--- config.mk ---
export PLATFORM = ihp-sg13g2
export DESIGN_NAME = kgp_control_fsm
export DESIGN_NICKNAME = d
export VERILOG_FILES = /design/src/rtl/kgp_ctrl_pkg.sv /design/src/rtl/kgp_branch_eval.sv /design/src/rtl/kgp_control_fsm.sv
export SDC_FILE = /design/constraint.sdc
export NUM_CORES = 1
export LEC_CHECK = 0
export BUFFER_PORTS_ARGS = -buffer_cell sg13g2_buf_1
export CAP_MARGIN = 20
export CORE_UTILIZATION = 49
export DETAILED_ROUTE_END_ITERATION = 6
export GPL_ROUTABILITY_DRIVEN = 0
export HOLD_SLACK_MARGIN = 0.15
export MAX_ROUTING_LAYER = Metal4
export PLACE_DENSITY = 0.82
export SLEW_MARGIN = 20
export SYNTH_ARGS = -nofsm -noshare
export SYNTH_HDL_FRONTEND = slang
export SYNTH_HIERARCHICAL = 1
export SYNTH_SLANG_ARGS = --single-unit
--- constraint.sdc ---
create_clock -name clk -period 2.11 [get_ports clk]
set_input_delay 0.5275 -clock clk [delete_from_list [all_inputs] [get_ports clk]]
set_output_delay 0.5275 -clock clk [all_outputs]
set_load 0.005 [all_outputs]
--- src/rtl/kgp_ctrl_pkg.sv ---
// Shared types and encodings for the KGP-RISC multicycle control sequencer.
package kgp_ctrl_pkg;

    localparam int unsigned PC_W_DEF  = 8;
    localparam int unsigned RET_W_DEF = 16;
    localparam int unsigned STATE_W   = 3;
    localparam int unsigned OP_W      = 2;
    localparam int unsigned FN_W      = 4;
    localparam int unsigned WB_SEL_W  = 2;

    typedef enum logic [STATE_W-1:0] {
        ST_FETCH  = 3'd0,
        ST_DECODE = 3'd1,
        ST_EXEC   = 3'd2,
        ST_MEM    = 3'd3,
        ST_WB     = 3'd4,
        ST_HALT   = 3'd5
    } state_t;

    // Opcode classes
    localparam logic [OP_W-1:0] OP_ALU_RR  = 2'b00;
    localparam logic [OP_W-1:0] OP_ALU_IMM = 2'b01;
    localparam logic [OP_W-1:0] OP_MEM     = 2'b10;
    localparam logic [OP_W-1:0] OP_CTRL    = 2'b11;

    // Branch/control function codes (op == OP_CTRL)
    localparam logic [FN_W-1:0] FN_BR   = 4'b0000;
    localparam logic [FN_W-1:0] FN_BLTZ = 4'b0001;
    localparam logic [FN_W-1:0] FN_BZ   = 4'b0010;
    localparam logic [FN_W-1:0] FN_BNZ  = 4'b0011;
    localparam logic [FN_W-1:0] FN_BL   = 4'b0100;
    localparam logic [FN_W-1:0] FN_BCY  = 4'b0101;
    localparam logic [FN_W-1:0] FN_BNCY = 4'b0110;
    localparam logic [FN_W-1:0] FN_JR   = 4'b0111;
    localparam logic [FN_W-1:0] FN_HALT = 4'b1111;

    // Writeback source select
    localparam logic [WB_SEL_W-1:0] WB_ALU  = 2'b00;
    localparam logic [WB_SEL_W-1:0] WB_MEM  = 2'b01;
    localparam logic [WB_SEL_W-1:0] WB_LINK = 2'b10;

    // Memory ops: fn[0] distinguishes sw from lw
    function automatic logic is_store(input logic [FN_W-1:0] fn_in);
        return fn_in[0];
    endfunction

endpackage

--- src/rtl/kgp_branch_eval.sv ---
// Decodes branch/control function codes and evaluates the branch condition.
module kgp_branch_eval
    import kgp_ctrl_pkg::*;
(
    input  logic [FN_W-1:0] fn,
    input  logic            rs_is_zero,
    input  logic            rs_is_neg,
    input  logic            carry,
    output logic            take,
    output logic            is_jr,
    output logic            is_halt,
    output logic            is_link
);

    // Unlisted function codes fall through as NOPs (take=0, no flags)
    always_comb begin
        take    = 1'b0;
        is_jr   = 1'b0;
        is_halt = 1'b0;
        is_link = 1'b0;
        case (fn)
            FN_BR:   take = 1'b1;
            FN_BLTZ: take = rs_is_neg;
            FN_BZ:   take = rs_is_zero;
            FN_BNZ:  take = !rs_is_zero;
            FN_BL: begin
                take    = 1'b1;
                is_link = 1'b1;
            end
            FN_BCY:  take = carry;
            FN_BNCY: take = !carry;
            FN_JR:   is_jr = 1'b1;
            FN_HALT: is_halt = 1'b1;
            default: ;
        endcase
    end

endmodule

--- src/rtl/kgp_control_fsm.sv ---
// Multicycle FETCH/DECODE/EXEC/MEM/WB sequencer: owns the PC, drives datapath
// strobes, resolves branches and counts retired instructions.
module kgp_control_fsm
    import kgp_ctrl_pkg::*;
#(
    parameter int unsigned PC_W  = PC_W_DEF,
    parameter int unsigned RET_W = RET_W_DEF
)(
    input  logic                clk,
    input  logic                rst_n,
    input  logic                imem_ready,
    input  logic [OP_W-1:0]     op,
    input  logic [FN_W-1:0]     fn,
    input  logic [PC_W-1:0]     addr,
    input  logic [PC_W-1:0]     rs_val,
    input  logic                rs_is_zero,
    input  logic                rs_is_neg,
    input  logic                alu_carry,
    input  logic                dmem_ready,
    output logic                imem_req,
    output logic                ir_load,
    output logic                alu_en,
    output logic                alu_src_imm,
    output logic                dmem_req,
    output logic                dmem_we,
    output logic                reg_write,
    output logic [WB_SEL_W-1:0] wb_sel,
    output logic [PC_W-1:0]     pc,
    output logic                halted,
    output logic [RET_W-1:0]    retired,
    output logic [STATE_W-1:0]  state
);

    state_t               r_state;
    state_t               w_state_nxt;
    logic [PC_W-1:0]      r_pc;
    logic [PC_W-1:0]      w_pc_nxt;
    logic [PC_W-1:0]      w_pc_inc;
    logic                 r_carry;
    logic                 w_carry_nxt;
    logic [RET_W-1:0]     r_retired;
    logic                 w_retire;
    logic                 r_halted;
    logic                 w_halted_nxt;
    logic                 r_alu_en;
    logic                 w_alu_en_nxt;
    logic                 r_alu_src_imm;
    logic                 w_alu_src_imm_nxt;
    logic                 r_dmem_req;
    logic                 w_dmem_req_nxt;
    logic                 r_dmem_we;
    logic                 w_dmem_we_nxt;
    logic                 r_reg_write;
    logic                 w_reg_write_nxt;
    logic [WB_SEL_W-1:0]  r_wb_sel;
    logic [WB_SEL_W-1:0]  w_wb_sel_nxt;
    logic                 w_take;
    logic                 w_is_jr;
    logic                 w_is_halt;
    logic                 w_is_link;

    kgp_branch_eval u_branch_eval (
        .fn         (fn),
        .rs_is_zero (rs_is_zero),
        .rs_is_neg  (rs_is_neg),
        .carry      (r_carry),
        .take       (w_take),
        .is_jr      (w_is_jr),
        .is_halt    (w_is_halt),
        .is_link    (w_is_link)
    );

    assign w_pc_inc = r_pc + PC_W'(1);

    // Fetch handshake is decoded from the state so ir_load lands in the ready cycle
    assign imem_req = (r_state == ST_FETCH);
    assign ir_load  = (r_state == ST_FETCH) && imem_ready;

    // Next state plus the strobe values the next state will present
    always_comb begin
        w_state_nxt       = r_state;
        w_pc_nxt          = r_pc;
        w_carry_nxt       = r_carry;
        w_retire          = 1'b0;
        w_halted_nxt      = r_halted;
        w_alu_en_nxt      = 1'b0;
        w_alu_src_imm_nxt = 1'b0;
        w_dmem_req_nxt    = 1'b0;
        w_dmem_we_nxt     = 1'b0;
        w_reg_write_nxt   = 1'b0;
        w_wb_sel_nxt      = WB_ALU;

        case (r_state)
            ST_FETCH: begin
                if (imem_ready) begin
                    w_state_nxt = ST_DECODE;
                end
            end

            ST_DECODE: begin
                w_state_nxt = ST_EXEC;
                case (op)
                    OP_ALU_RR: w_alu_en_nxt = 1'b1;
                    OP_ALU_IMM, OP_MEM: begin
                        w_alu_en_nxt      = 1'b1;
                        w_alu_src_imm_nxt = 1'b1;
                    end
                    default: ;
                endcase
            end

            ST_EXEC: begin
                case (op)
                    OP_ALU_RR, OP_ALU_IMM: begin
                        w_carry_nxt     = alu_carry;
                        w_state_nxt     = ST_WB;
                        w_reg_write_nxt = 1'b1;
                        w_wb_sel_nxt    = WB_ALU;
                    end
                    OP_MEM: begin
                        w_state_nxt    = ST_MEM;
                        w_dmem_req_nxt = 1'b1;
                        w_dmem_we_nxt  = is_store(fn);
                    end
                    default: begin
                        if (w_is_halt) begin
                            w_state_nxt  = ST_HALT;
                            w_halted_nxt = 1'b1;
                        end else if (w_is_link) begin
                            // bl keeps the old pc through WB so the link value is pc+1
                            w_state_nxt     = ST_WB;
                            w_reg_write_nxt = 1'b1;
                            w_wb_sel_nxt    = WB_LINK;
                        end else begin
                            w_state_nxt = ST_FETCH;
                            w_retire    = 1'b1;
                            if (w_is_jr) begin
                                w_pc_nxt = rs_val;
                            end else if (w_take) begin
                                w_pc_nxt = addr;
                            end else begin
                                w_pc_nxt = w_pc_inc;
                            end
                        end
                    end
                endcase
            end

            ST_MEM: begin
                if (dmem_ready) begin
                    if (is_store(fn)) begin
                        w_state_nxt = ST_FETCH;
                        w_retire    = 1'b1;
                        w_pc_nxt    = w_pc_inc;
                    end else begin
                        w_state_nxt     = ST_WB;
                        w_reg_write_nxt = 1'b1;
                        w_wb_sel_nxt    = WB_MEM;
                    end
                end else begin
                    w_dmem_req_nxt = 1'b1;
                    w_dmem_we_nxt  = is_store(fn);
                end
            end

            ST_WB: begin
                w_state_nxt = ST_FETCH;
                w_retire    = 1'b1;
                w_pc_nxt    = (r_wb_sel == WB_LINK) ? addr : w_pc_inc;
            end

            ST_HALT: begin
                w_state_nxt = ST_HALT;
            end

            default: begin
                w_state_nxt = ST_FETCH;
            end
        endcase
    end

    // State, architectural registers and registered strobes
    always_ff @(posedge clk) begin
        if (!rst_n) begin
            r_state       <= ST_FETCH;
            r_pc          <= '0;
            r_carry       <= 1'b0;
            r_retired     <= '0;
            r_halted      <= 1'b0;
            r_alu_en      <= 1'b0;
            r_alu_src_imm <= 1'b0;
            r_dmem_req    <= 1'b0;
            r_dmem_we     <= 1'b0;
            r_reg_write   <= 1'b0;
            r_wb_sel      <= WB_ALU;
        end else begin
            r_state       <= w_state_nxt;
            r_pc          <= w_pc_nxt;
            r_carry       <= w_carry_nxt;
            r_retired     <= r_retired + RET_W'(w_retire);
            r_halted      <= w_halted_nxt;
            r_alu_en      <= w_alu_en_nxt;
            r_alu_src_imm <= w_alu_src_imm_nxt;
            r_dmem_req    <= w_dmem_req_nxt;
            r_dmem_we     <= w_dmem_we_nxt;
            r_reg_write   <= w_reg_write_nxt;
            r_wb_sel      <= w_wb_sel_nxt;
        end
    end

    assign alu_en      = r_alu_en;
    assign alu_src_imm = r_alu_src_imm;
    assign dmem_req    = r_dmem_req;
    assign dmem_we     = r_dmem_we;
    assign reg_write   = r_reg_write;
    assign wb_sel      = r_wb_sel;
    assign pc          = r_pc;
    assign halted      = r_halted;
    assign retired     = r_retired;
    assign state       = STATE_W'(r_state);

endmodule

# == Yosys cells after proc, flatten, opt, wreduce, memory -nomap -nowiden ==
# Cells that the tools add are included.
# op_classes
n_addsub,2
mul,0
div_mod_pow,0
n_lt_le_gt_ge,0
eq_ne,22
n_shift,0
n_mux,46
bitwise,1
n_reduce_logical,16
# op_table
operator,n
2-to-1 mux 8 bit,8
one-hot mux 8 bit (3 select lines),1
2-to-1 mux 1 bit,20
adder 16 x 1 -> 16 bit,1
equality test 4 x 3 -> 1 bit (second input constant),4
2-to-1 mux 3 bit,5
one-hot mux 3 bit (5 select lines),1
!= test 2 bit (second input constant),6
adder 8 x 1 -> 8 bit (second input constant),1
equality test 4 x 2 -> 1 bit (second input constant),2
one-hot mux 1 bit (2 select lines),4
equality test 3 x 2 -> 1 bit (second input constant),2
equality test 3 bit (second input constant),2
2-to-1 mux 2 bit,3
one-hot mux 1 bit (6 select lines),1
one-hot mux 3 bit (2 select lines),1
AND reduction 2 bit,3
AND reduction 6 bit,1
OR reduction 2 bit,3
equality test 2 bit (second input constant),2
equality test 4 x 1 -> 1 bit (second input constant),1
equality test 4 bit (second input constant),1
logical NOT 4 bit,1
one-hot mux 2 bit (2 select lines),1
11 further kinds,12
# word_totals
register_bits,36
latch_bits,0
mem_bits_rw,0
rom_bits,0
inputBits,29
output_inout_bits,37
mem_count,0

# == Logic depth before layout (Yosys ltp) ==
# Gate-level depths: netlist of run 1.
# depth
depth_word,9
mapped_depth,10
mapped_depth_nobuf,8

# == Modules after synthesis ==
# The synthesis of run 1 kept the hierarchy.
# modules_own_cells
module,n_inst,cells_each,area_each_um2,seq_area_each_um2
kgp_control_fsm,1,249,3987.9,1763.6
kgp_branch_eval,1,14,127.0,0.0

# == Worst setup path after synthesis of run 1 ==
# OpenSTA, ideal clock, no wires.
# synth_timing
path_kind,in2reg
start,input fn[2]
end,"register r_retired[15], in the netlist retired[15]"
arrival_time_ns,1.441
required_time_ns,1.988
slack_ns,0.547
cell_stages,9
n_path_buf,1
cell_sequence,and2_1 > nand2_1 > nor2_1 > nor2_1 > nand4_1 > buf_4 > a21o_2 > nor3_2 > mux2_1
# synth_via
elab_cells_between_ends,9
classes_between,add/sub: 1; eq/ne: 2; mux: 6
# synth_lines
element,line,source
start: declaration,kgp_control_fsm.sv:13,"input logic [FN_W-1:0] fn,"
equality test 4 bit,kgp_branch_eval.sv:21,case (fn)
2-to-1 mux 1 bit,kgp_branch_eval.sv:21,
named net w_is_halt,kgp_control_fsm.sv:59,logic w_is_halt;
2-to-1 mux 1 bit,kgp_control_fsm.sv:126,if (w_is_halt) begin
2-to-1 mux 1 bit,kgp_control_fsm.sv:113,case (op)
one-hot mux 1 bit (3 select lines),kgp_control_fsm.sv:93,case (r_state)
adder 16 x 1 -> 16 bit,kgp_control_fsm.sv:200,r_retired <= r_retired + RET_W'(w_retire);
end signal: assignment,kgp_control_fsm.sv:200,
end: declaration,kgp_control_fsm.sv:41,logic [RET_W-1:0] r_retired;
# The timed path passes the listed nets, and every way through them passes these cells.
# A chain may end at the register's enable or synchronous reset.

# == Worst setup path in the final report of run 1 ==
# layout_timing
start,input fn[2]
end,"register r_pc[7], in the netlist pc[7]"
# layout_via
elab_cells_between_ends,23
classes_between,eq/ne: 10; mux: 10; reduce/logical: 3
# layout_lines
element,line,source
equality test 4 bit,kgp_branch_eval.sv:21,
2-to-1 mux 1 bit,kgp_branch_eval.sv:21,
named net w_is_halt,kgp_control_fsm.sv:59,
!= test 2 bit (no source line),n/a,
AND reduction 6 bit (no source line),n/a,
end signal: assignment,kgp_control_fsm.sv:198,r_pc <= w_pc_nxt;
end: declaration,kgp_control_fsm.sv:36,logic [PC_W-1:0] r_pc;
# The timed path passes the listed nets, and every way through them passes these cells. The select of a mux whose other input is x is not followed.

==> flow_metrics.env, run 1 <==
export IMPL_end_kind="flip-flop"
export IMPL_synth_ff_type="dfrbpq_1"
export IMPL_slew_headroom_pct=85.4
export IMPL_period_needed_ps=1760
export IMPL_portBuffers=65
export IMPL_drv_cap=0
export IMPL_post_drt_wl_per_cell_um=23.1
export IMPL_vias=2177
export IMPL_overflow=0
export IMPL_n_antenna_cell=0
export IMPL_antenna_found_initial=0
export IMPL_cts_root_buf="buf_4"
export IMPL_cts_tree="built"
export IMPL_swShare_pct=18.7
export IMPL_cts_repair_resize_count=0
export IMPL_crit_type="in2reg"
export IMPL_num_tap_cells=0
export IMPL_fp_dieH_um=127
export IMPL_worstPathArrival_ps=1850
export IMPL_cpMostUsedCell="nand2_1"
export IMPL_holdBufCountCts=0
export IMPL_synth_area_mm2=0.00412
export IMPL_min_path_type="reg2reg"
export IMPL_numCtsBuffers=9
export IMPL_period_share_pct=83.3
export IMPL_firstDrtPassIters=4
export IMPL_synthMuxAreaShare_pct=3.53
export IMPL_crit_family="simple AND/OR/NAND/NOR gates"
export IMPL_fin_tns_setup_ps=0
export IMPL_grt_max_degree=9
export IMPL_seq_area_mm2=0.00176
export IMPL_syn_inst=263
export IMPL_clk_latency_ps=220
export IMPL_seq_area_frac_synth_pct=42.9
export IMPL_drt_iter0_drc=118
export IMPL_slowest_delay_ps=340
export IMPL_fin_cells=376
export IMPL_postCtsSetupBuffers=0
export IMPL_ir_drop_mv=3.87
export IMPL_path_cells="buf_1, and2_1, nand2_1, nor2_1, nor2_1, nand4_1, nand2_1, nand2_1, o21ai_1"
export IMPL_multiInputGateArea_mm2=0.00203
export IMPL_cts_max_level=3
export IMPL_internal_power_mw=1.16
export IMPL_num_io_pins=66
export IMPL_clk_pin_slew_ps=40
export IMPL_synthXorXnorAreaFrac_pct=2.82
export IMPL_synth_comb_area_leader="simple AND/OR/NAND/NOR gates"
export IMPL_cpMaxStageDelayCell="nand4_1"
export IMPL_initial_core_util_pct=51.9
export IMPL_grt_setup_unrepaired="no"
export IMPL_fillers=456
export IMPL_synthSimpleGateAreaFrac_pct=26.8
export IMPL_routed_wl_um=8690
export IMPL_final_core_util_pct=61.7
export IMPL_drv_fanout=0
export IMPL_ant_nets=0
export IMPL_required_ps=2200
export IMPL_die_area_mm2=0.0160
export IMPL_finalMaxSlewViolations=0
export IMPL_synth_top_cell_area_share_pct=42.9
export IMPL_ys_ff_latch=36
export IMPL_drc=0
export IMPL_path_buf_inv=1
export IMPL_dp_hpwl_um=6910
export IMPL_worstMarginPinSlew_ps=365
export IMPL_power_density_mw_per_mm2=293
export IMPL_p_switching_mw=0.267
export IMPL_synth_warnings=4
export IMPL_worst_setup_path_start_kind="primary input"
export IMPL_synth_cell_types=36
export IMPL_grt_first_pass_wirelength_um=13900
export IMPL_outcome="complete, no violations"
export IMPL_avgSynthCellArea_um2=15.6
export IMPL_die_x_um=127
export IMPL_finalSetupViolCount=0
export IMPL_area_delta_synth_final_pct=18.8
export IMPL_worstPathMaxFanout=7
export IMPL_grt_pass1_vias=2251
export IMPL_track_usage_pct=10.8
export IMPL_clk_path_buf_depth=2
export IMPL_fmax_mhz=569
export IMPL_hold_slack_ps=338
export IMPL_vias_per_cell=5.79
export IMPL_dpl_cell_count=363
export IMPL_design_core_area_mm2=0.00793
export IMPL_yosysTopAreaCell="dfrbpq_1"
export IMPL_clock_skew_ps=5.86
export IMPL_power_frac_clock_pct=22.9
export IMPL_finalHoldViolations=0
export IMPL_num_rows=23
export IMPL_fin_nets=403
export IMPL_synth_compound_area_share_pct=16.3
export IMPL_drive_gt1_share_pct=4.79
export IMPL_yosysMostFrequentCell="dfrbpq_1"
export IMPL_synth_commonest_cells="dfrbpq_1 (36), nor2_1 (27), o21ai_1 (26)"
export IMPL_power_leakage_nw=203
export IMPL_p_comb_share_pct=10.5
export IMPL_power_share_sequential_pct=66.5
export IMPL_synth_area_leaders="dfrbpq_1 (43%), o21ai_1 (5.7%), a221oi_1 (5.3%)"
export IMPL_clock_sinks=36
-- layout make-up --
cell class / count / area share [%]
clock inverter: 4 / 0.445
timing repair buffer: 80 / 11.9
multi-input combinational: 194 / 41.6
tie: 36 / 5.34
clock buffer: 9 / 2.67
sequential: 36 / 36.1
inverter: 17 / 2.00
-- worst register-to-register path: stages, from the launching register on --
cell and delay [ps]:
dfrbpq_1 240, buf_1 180, nand2b_1 170, mux2_1 190, buf_1 160, buf_1 170
a221oi_1 210, a221oi_1 90, a21oi_1 90
-- placed cells by master, fill, tap and decap left out, types with 7 or more instances in the layout --
cell type	synthesis	layout
buf_1	6	80
dfrbpq_1	36	36
tiehi	1	36
nor2_1	27	27
o21ai_1	26	26
inv_1	16	20
and2_1	18	18
a221oi_1	15	15
a21oi_1	12	12
nand2_1	11	11
and3_1	9	9
buf_4	4	9
nor2b_1	8	8
mux2_1	8	8
xnor2_1	8	8
nor3_1	7	7
nand4_1	7	7
-- per-stage QoR --
stage,instance area (µm²),worst slack [ps],total power [mW]
after floorplan,4370,547,1.08
after global placement,4740,191,1.11
after detailed placement,4740,135,1.11
after CTS,4890,375,1.44
after global routing,4890,186,1.49
final,4890,352,1.43
-- metal layers --
| metal | global-route usage (%) | vias up | wire [µm] |
|---|---|---|---|
| Metal5 | - | - | 0 |
| Metal4 | 0 | 0 | 329 |
| Metal3 | 11.7 | 64 | 3780 |
| Metal2 | 20.4 | 963 | 4580 |
| Metal1 | - | 1150 | - |
-- logic make-up (layout without fill, tap and decap cells) --
| family | Yosys count | count (layout) |
|---|---|---|
| AND/OR/NAND/NOR | 116 | 116 |
| AO/OA/AOI/OAI | 62 | 62 |
| flip-flops | 36 | 36 |
| buffers and inverters | 32 | 110 |
| XOR/XNOR | 8 | 8 |
| multiplexers | 8 | 8 |
| other | 1 | 36 |
-- power by group through the flow --
stage	clock network [mW]	registers [mW]	logic, mW
floorplan	0	0.961	0.117
finish	0.328	0.952	0.151
global placement	0	0.963	0.148
detailed placement	0	0.963	0.150
global route	0.369	0.952	0.170
CTS	0.337	0.952	0.150
-- state kept, by name, indices dropped and copies added, names as in the netlist --
signal	flops
retired	16
pc	8
state	3
wb_sel	2
alu_en	1
alu_src_imm	1
dmem_req	1
dmem_we	1
halted	1
r_carry	1
reg_write	1
-- path summary, 6_finish.rpt --
| check | end | from | cells past startpoint | slack (ps) |
|---|---|---|---|---|
| setup / recovery | pc[7] | fn[2] | 9 | 350 |
| hold / removal | retired[14] | retired[14] | 2 | 340 |
| setup reg to reg | pc[0] | state[1] | 8 | 490 |
| hold reg to reg | retired[14] | retired[14] | 2 | 340 |
No activity file was read; power rests on OpenSTA's default activity.
==> run 2: changes to the inputs <==
clock period = 1.8 ns   (was 2.11 ns; I/O delays follow)
==> run 2 against run 1 <==
Combinational power is 19% higher. Design area is 0.93% higher. Global-route usage rose by 0.16 points. First-iteration DRC count grew 15%. Clock skew barely moved. Critical path depth did not move. Cell count is 1.6% higher. Clock power up 13%. Sequential power rose by 18%. Die area unchanged.
==> flow_metrics.env, run 2 (synthesis gave the netlist of run 1 again) <==
export IMPL_initial_core_util_pct=51.9
export IMPL_postCtsSetupBuffers=0
export IMPL_worstPathMaxFanout=8
export IMPL_num_io_pins=66
export IMPL_drc=0
export IMPL_finalHoldViolations=0
export IMPL_holdBufCountCts=0
export IMPL_routed_wl_um=8820
export IMPL_power_leakage_nw=203
export IMPL_area_delta_synth_final_pct=19.9
export IMPL_end_kind="flip-flop"
export IMPL_n_antenna_cell=0
export IMPL_ir_drop_mv=7.49
export IMPL_wl_metal4_um=331
export IMPL_portBuffers=65
export IMPL_clock_skew_ps=5.76
export IMPL_cts_max_level=3
export IMPL_layout_setup_ws_ps=252
export IMPL_final_common_cell="buf_1"
export IMPL_required_ps=1910
export IMPL_design_core_area_mm2=0.00793
export IMPL_power_density_mw_per_mm2=338
export IMPL_fin_tns_setup_ps=0
export IMPL_period_share_pct=86.0
export IMPL_finalMaxSlewViolations=0
export IMPL_cts_root_buf="buf_4"
export IMPL_grt_first_pass_wirelength_um=14100
export IMPL_clk_path_buf_depth=2
export IMPL_die_x_um=127
export IMPL_whs_path_depth=2
export IMPL_finalPower_mw=1.67
export IMPL_rrSetupSlack_ps=410
export IMPL_num_rows=23
export IMPL_die_area_mm2=0.0160
export IMPL_worstPathArrival_ps=1650
export IMPL_rr_worst_depth=7
export IMPL_wl_metal3_um=3960
export IMPL_slew_headroom_pct=86.0
export IMPL_num_tap_cells=0
export IMPL_drive_gt1_share_pct=4.97
export IMPL_firstDrtPassIters=4
export IMPL_r2r_start="state[2]"
export IMPL_clock_sinks=36
export IMPL_period_needed_ps=1550
export IMPL_outcome="complete, no violations"
export IMPL_cts_tree="built"
export IMPL_crit_type="in2reg"
export IMPL_drv_cap=0
export IMPL_antenna_found_initial=0
export IMPL_fin_nets=409
export IMPL_ant_nets=0
export IMPL_post_drt_wl_per_cell_um=23.1
export IMPL_dp_hpwl_um=7240
export IMPL_track_usage_pct=10.9
export IMPL_worstMarginPinSlew_ps=351
export IMPL_grt_pass1_vias=2287
export IMPL_vias=2233
export IMPL_min_path_type="reg2reg"
export IMPL_numCtsBuffers=9
export IMPL_clk_latency_ps=230
export IMPL_dp_slack_ps=64.7
export IMPL_cts_repair_resize_count=0
export IMPL_grt_setup_unrepaired="no"
export IMPL_r2r_end="pc[3]"
export IMPL_min_from="retired[14]"
export IMPL_whs_endpoint="retired[14]"
export IMPL_fp_dieH_um=127
export IMPL_vias_per_cell=5.85
export IMPL_fmax_mhz=646
export IMPL_largest_register_ffs=16
export IMPL_clk_pin_slew_ps=40
export IMPL_finalSetupViolCount=0
export IMPL_grt_max_degree=9
export IMPL_final_core_util_pct=62.2
export IMPL_layout_common_cells="buf_1 (85), dfrbpq_1 (36), tiehi (36), nor2_1 (27), o21ai_1 (26)"
export IMPL_drt_metal2_wl_um=4530
export IMPL_drv_fanout=0
export IMPL_drt_iter0_drc=136
export IMPL_overflow=0
export IMPL_worst_setup_path_start_kind="primary input"
run 2: changes by cell type in the layout (fill, tap and decap cells not counted):
cell   change
buf_1      +5
buf_2      +1
run 2: power by group:
group          internal [mW]  switching (mW)
registers               1.10          0.0138
logic                 0.0729           0.106
clock network          0.189           0.182
total                   1.37           0.302
run 2: per-stage QoR:
step | hold slack, ps | cells | cell area [µm²]
detailed placement | 322 | 369 | 4780
global route | 363 | 382 | 4940
floorplan | 308 | 298 | 4370
global placement | 324 | 369 | 4780
CTS | 333 | 382 | 4940
finish | 332 | 382 | 4940
run 2: worst max-delay path: stages:
cell,delay (ps)
buf_1,130
nor4_1,290
nor2_1,110
nand4_1,70
buf_1,160
and2_1,150
buf_2,130
a22oi_1,90
a21oi_1,80
run 2: worst max-delay path by stage:
stage | cells past startpoint | slack (ps) | start | end
floorplan | 9 | 310 | fn[2] | retired[15]
global placement | 9 | 130 | fn[0] | pc[5]
detailed placement | 9 | 60 | fn[0] | pc[5]
CTS | 9 | 310 | fn[0] | pc[5]
global route | 9 | 170 | fn[0] | pc[5]
finish | 9 | 250 | fn[0] | pc[5]
run 2: final cells by class:
cell class              instances  area (µm²)
clock buffers                   9         131
clock inverters                 4        21.8
fillers                       432        2990
inverters                      17        98.0
multi-input cells             194        2030
flip-flops and latches         36        1760
tie cells                      36         261
repair buffers                 86         626
run 2: metal layers:
layer   global-route usage (%)  vias up  part of all wire, %
Metal1                       -     1164                    -
Metal2                    20.3      992                   51
Metal3                    12.1       77                   45
Metal4                  0.0594        0                  3.8
Metal5                       -        -                    0
==> run 3: changes to the inputs <==
clock period = 1.9 ns   (was 1.8 ns; I/O delays follow)
==> run 3 against run 2 <==
Combinational power shrank 4%. First-iteration DRC count grew 22%. Wire length shrank 1.6%. Design area shrank 0.29%. Register-to-register slack gained 30 ps. Count of clock-buffer cells in the layout is the same. Largest power group unchanged. Critical path type unchanged. Non-clock buffer count shrank 2. Setup slack gained 28 ps.
==> flow_metrics.env, run 3 (synthesis gave the netlist of run 1 again) <==
export IMPL_overflow=0
export IMPL_worst_setup_path_start_kind="primary input"
export IMPL_vias_per_cell=5.91
export IMPL_fmax_mhz=617
export IMPL_fin_cells=380
export IMPL_worstMarginPinSlew_ps=385
export IMPL_worstPathMaxFanout=7
export IMPL_power_leakage_nw=203
export IMPL_grt_pass1_vias=2223
export IMPL_drv_fanout=0
export IMPL_finalInstanceArea_mm2=0.00492
export IMPL_worstPathArrival_ps=1710
export IMPL_drive_gt1_share_pct=5.00
export IMPL_numCtsBuffers=9
export IMPL_dp_hpwl_um=6900
export IMPL_clk_path_buf_depth=2
export IMPL_cpMostUsedCell="buf_1"
export IMPL_postCtsSetupBuffers=0
export IMPL_power_density_mw_per_mm2=324
export IMPL_area_delta_synth_final_pct=19.6
export IMPL_num_io_pins=66
export IMPL_n_antenna_cell=0
export IMPL_crit_type="in2reg"
export IMPL_crit_family="simple AND/OR/NAND/NOR gates"
export IMPL_die_area_mm2=0.0160
export IMPL_path_cells="buf_1, and2_1, nand2_1, nor2_1, nor2_1, nand4_1, buf_1, and2_1, buf_1, o21ai_1, o21ai_1"
export IMPL_path_buf_inv=3
export IMPL_fp_dieH_um=127
export IMPL_finalMaxSlewViolations=0
export IMPL_grt_first_pass_wirelength_um=13900
export IMPL_period_needed_ps=1620
export IMPL_cts_tree="built"
export IMPL_num_tap_cells=0
export IMPL_portBuffers=65
export IMPL_finalPower_mw=1.60
export IMPL_drc=0
export IMPL_finalSetupViolCount=0
export IMPL_initial_core_util_pct=51.9
export IMPL_ant_nets=0
export IMPL_dpl_cell_count=367
export IMPL_period_share_pct=85.3
export IMPL_required_ps=1990
export IMPL_clock_skew_ps=8.17
export IMPL_grt_setup_unrepaired="no"
export IMPL_post_drt_wl_per_cell_um=22.8
export IMPL_routed_wl_um=8680
export IMPL_cts_root_buf="buf_4"
export IMPL_fin_tns_setup_ps=0
export IMPL_end_kind="flip-flop"
export IMPL_clk_pin_slew_ps=50
export IMPL_drt_metal2_wl_um=4430
export IMPL_num_rows=23
export IMPL_fin_nets=407
export IMPL_fillers=450
export IMPL_cts_max_level=3
export IMPL_ir_drop_mv=3.60
export IMPL_slowest_delay_ps=170
export IMPL_final_common_cell="buf_1"
export IMPL_clock_sinks=36
export IMPL_slew_headroom_pct=84.7
export IMPL_die_x_um=127
export IMPL_grt_max_degree=9
export IMPL_vias=2245
export IMPL_firstDrtPassIters=4
export IMPL_final_core_util_pct=62.1
export IMPL_outcome="complete, no violations"
export IMPL_holdBufCountCts=0
export IMPL_drt_iter0_drc=166
export IMPL_layout_common_cells="buf_1 (83), dfrbpq_1 (36), tiehi (36), nor2_1 (27), o21ai_1 (26)"
export IMPL_min_path_type="reg2reg"
export IMPL_track_usage_pct=10.8
export IMPL_seq_area_mm2=0.00176
export IMPL_antenna_found_initial=0
export IMPL_cpMaxStageDelayCell="buf_1"
export IMPL_design_core_area_mm2=0.00793
export IMPL_wl_metal4_um=372
export IMPL_largest_register_ffs=16
export IMPL_wl_metal3_um=3880
export IMPL_clk_latency_ps=230
export IMPL_multiInputGateArea_mm2=0.00203
export IMPL_cts_repair_resize_count=0
export IMPL_dpl_cell_area_mm2=0.00477
export IMPL_finalHoldViolations=0
export IMPL_drv_cap=0
[run 3: power breakdown]
group,switching (mW),internal [mW]
Combinational,0.102,0.0688
Clock,0.187,0.180
Sequential,0.0115,1.05
[run 3: final cells by class]
| type | instances | area share, % |
|---|---|---|
| multi-input combinational | 194 | 41.3 |
| sequential | 36 | 35.8 |
| timing repair buffer | 84 | 12.4 |
| tie | 36 | 5.31 |
| clock buffer | 9 | 2.65 |
| inverter | 17 | 1.99 |
| clock inverter | 4 | 0.442 |
[run 3: final timing paths]
check        startpoint          end  slack, ps  depth (start not counted)
max               fn[2]        pc[4]        280                         11
min              halted       halted        350                          2
min reg2reg      halted       halted        350                          2
max reg2reg    state[1]  retired[15]        440                          7
[run 3: tightest hold or removal path, cell delays in order, from the launching register on]
cell	delay, ps
dfrbpq_1	190
o21ai_1	100
inv_1	40
[run 3: metal layers]
metal | share of wire, % | up-vias | GRT usage (%)
Metal3 | 45 | 76 | 11.9
Metal4 | 4.3 | 0 | 0.148
Metal2 | 51 | 1005 | 20.1
Metal5 | 0 | - | -
Metal1 | - | 1164 | -
[run 3: metrics by stage]
step / worst slack (ps) / hold slack [ps]
2_1_floorplan: 390 / 308
3_3_place_gp: 176 / 316
3_5_place_dp: 81.4 / 333
4_1_cts: 314 / 351
5_1_grt: 169 / 366
6_report: 280 / 350
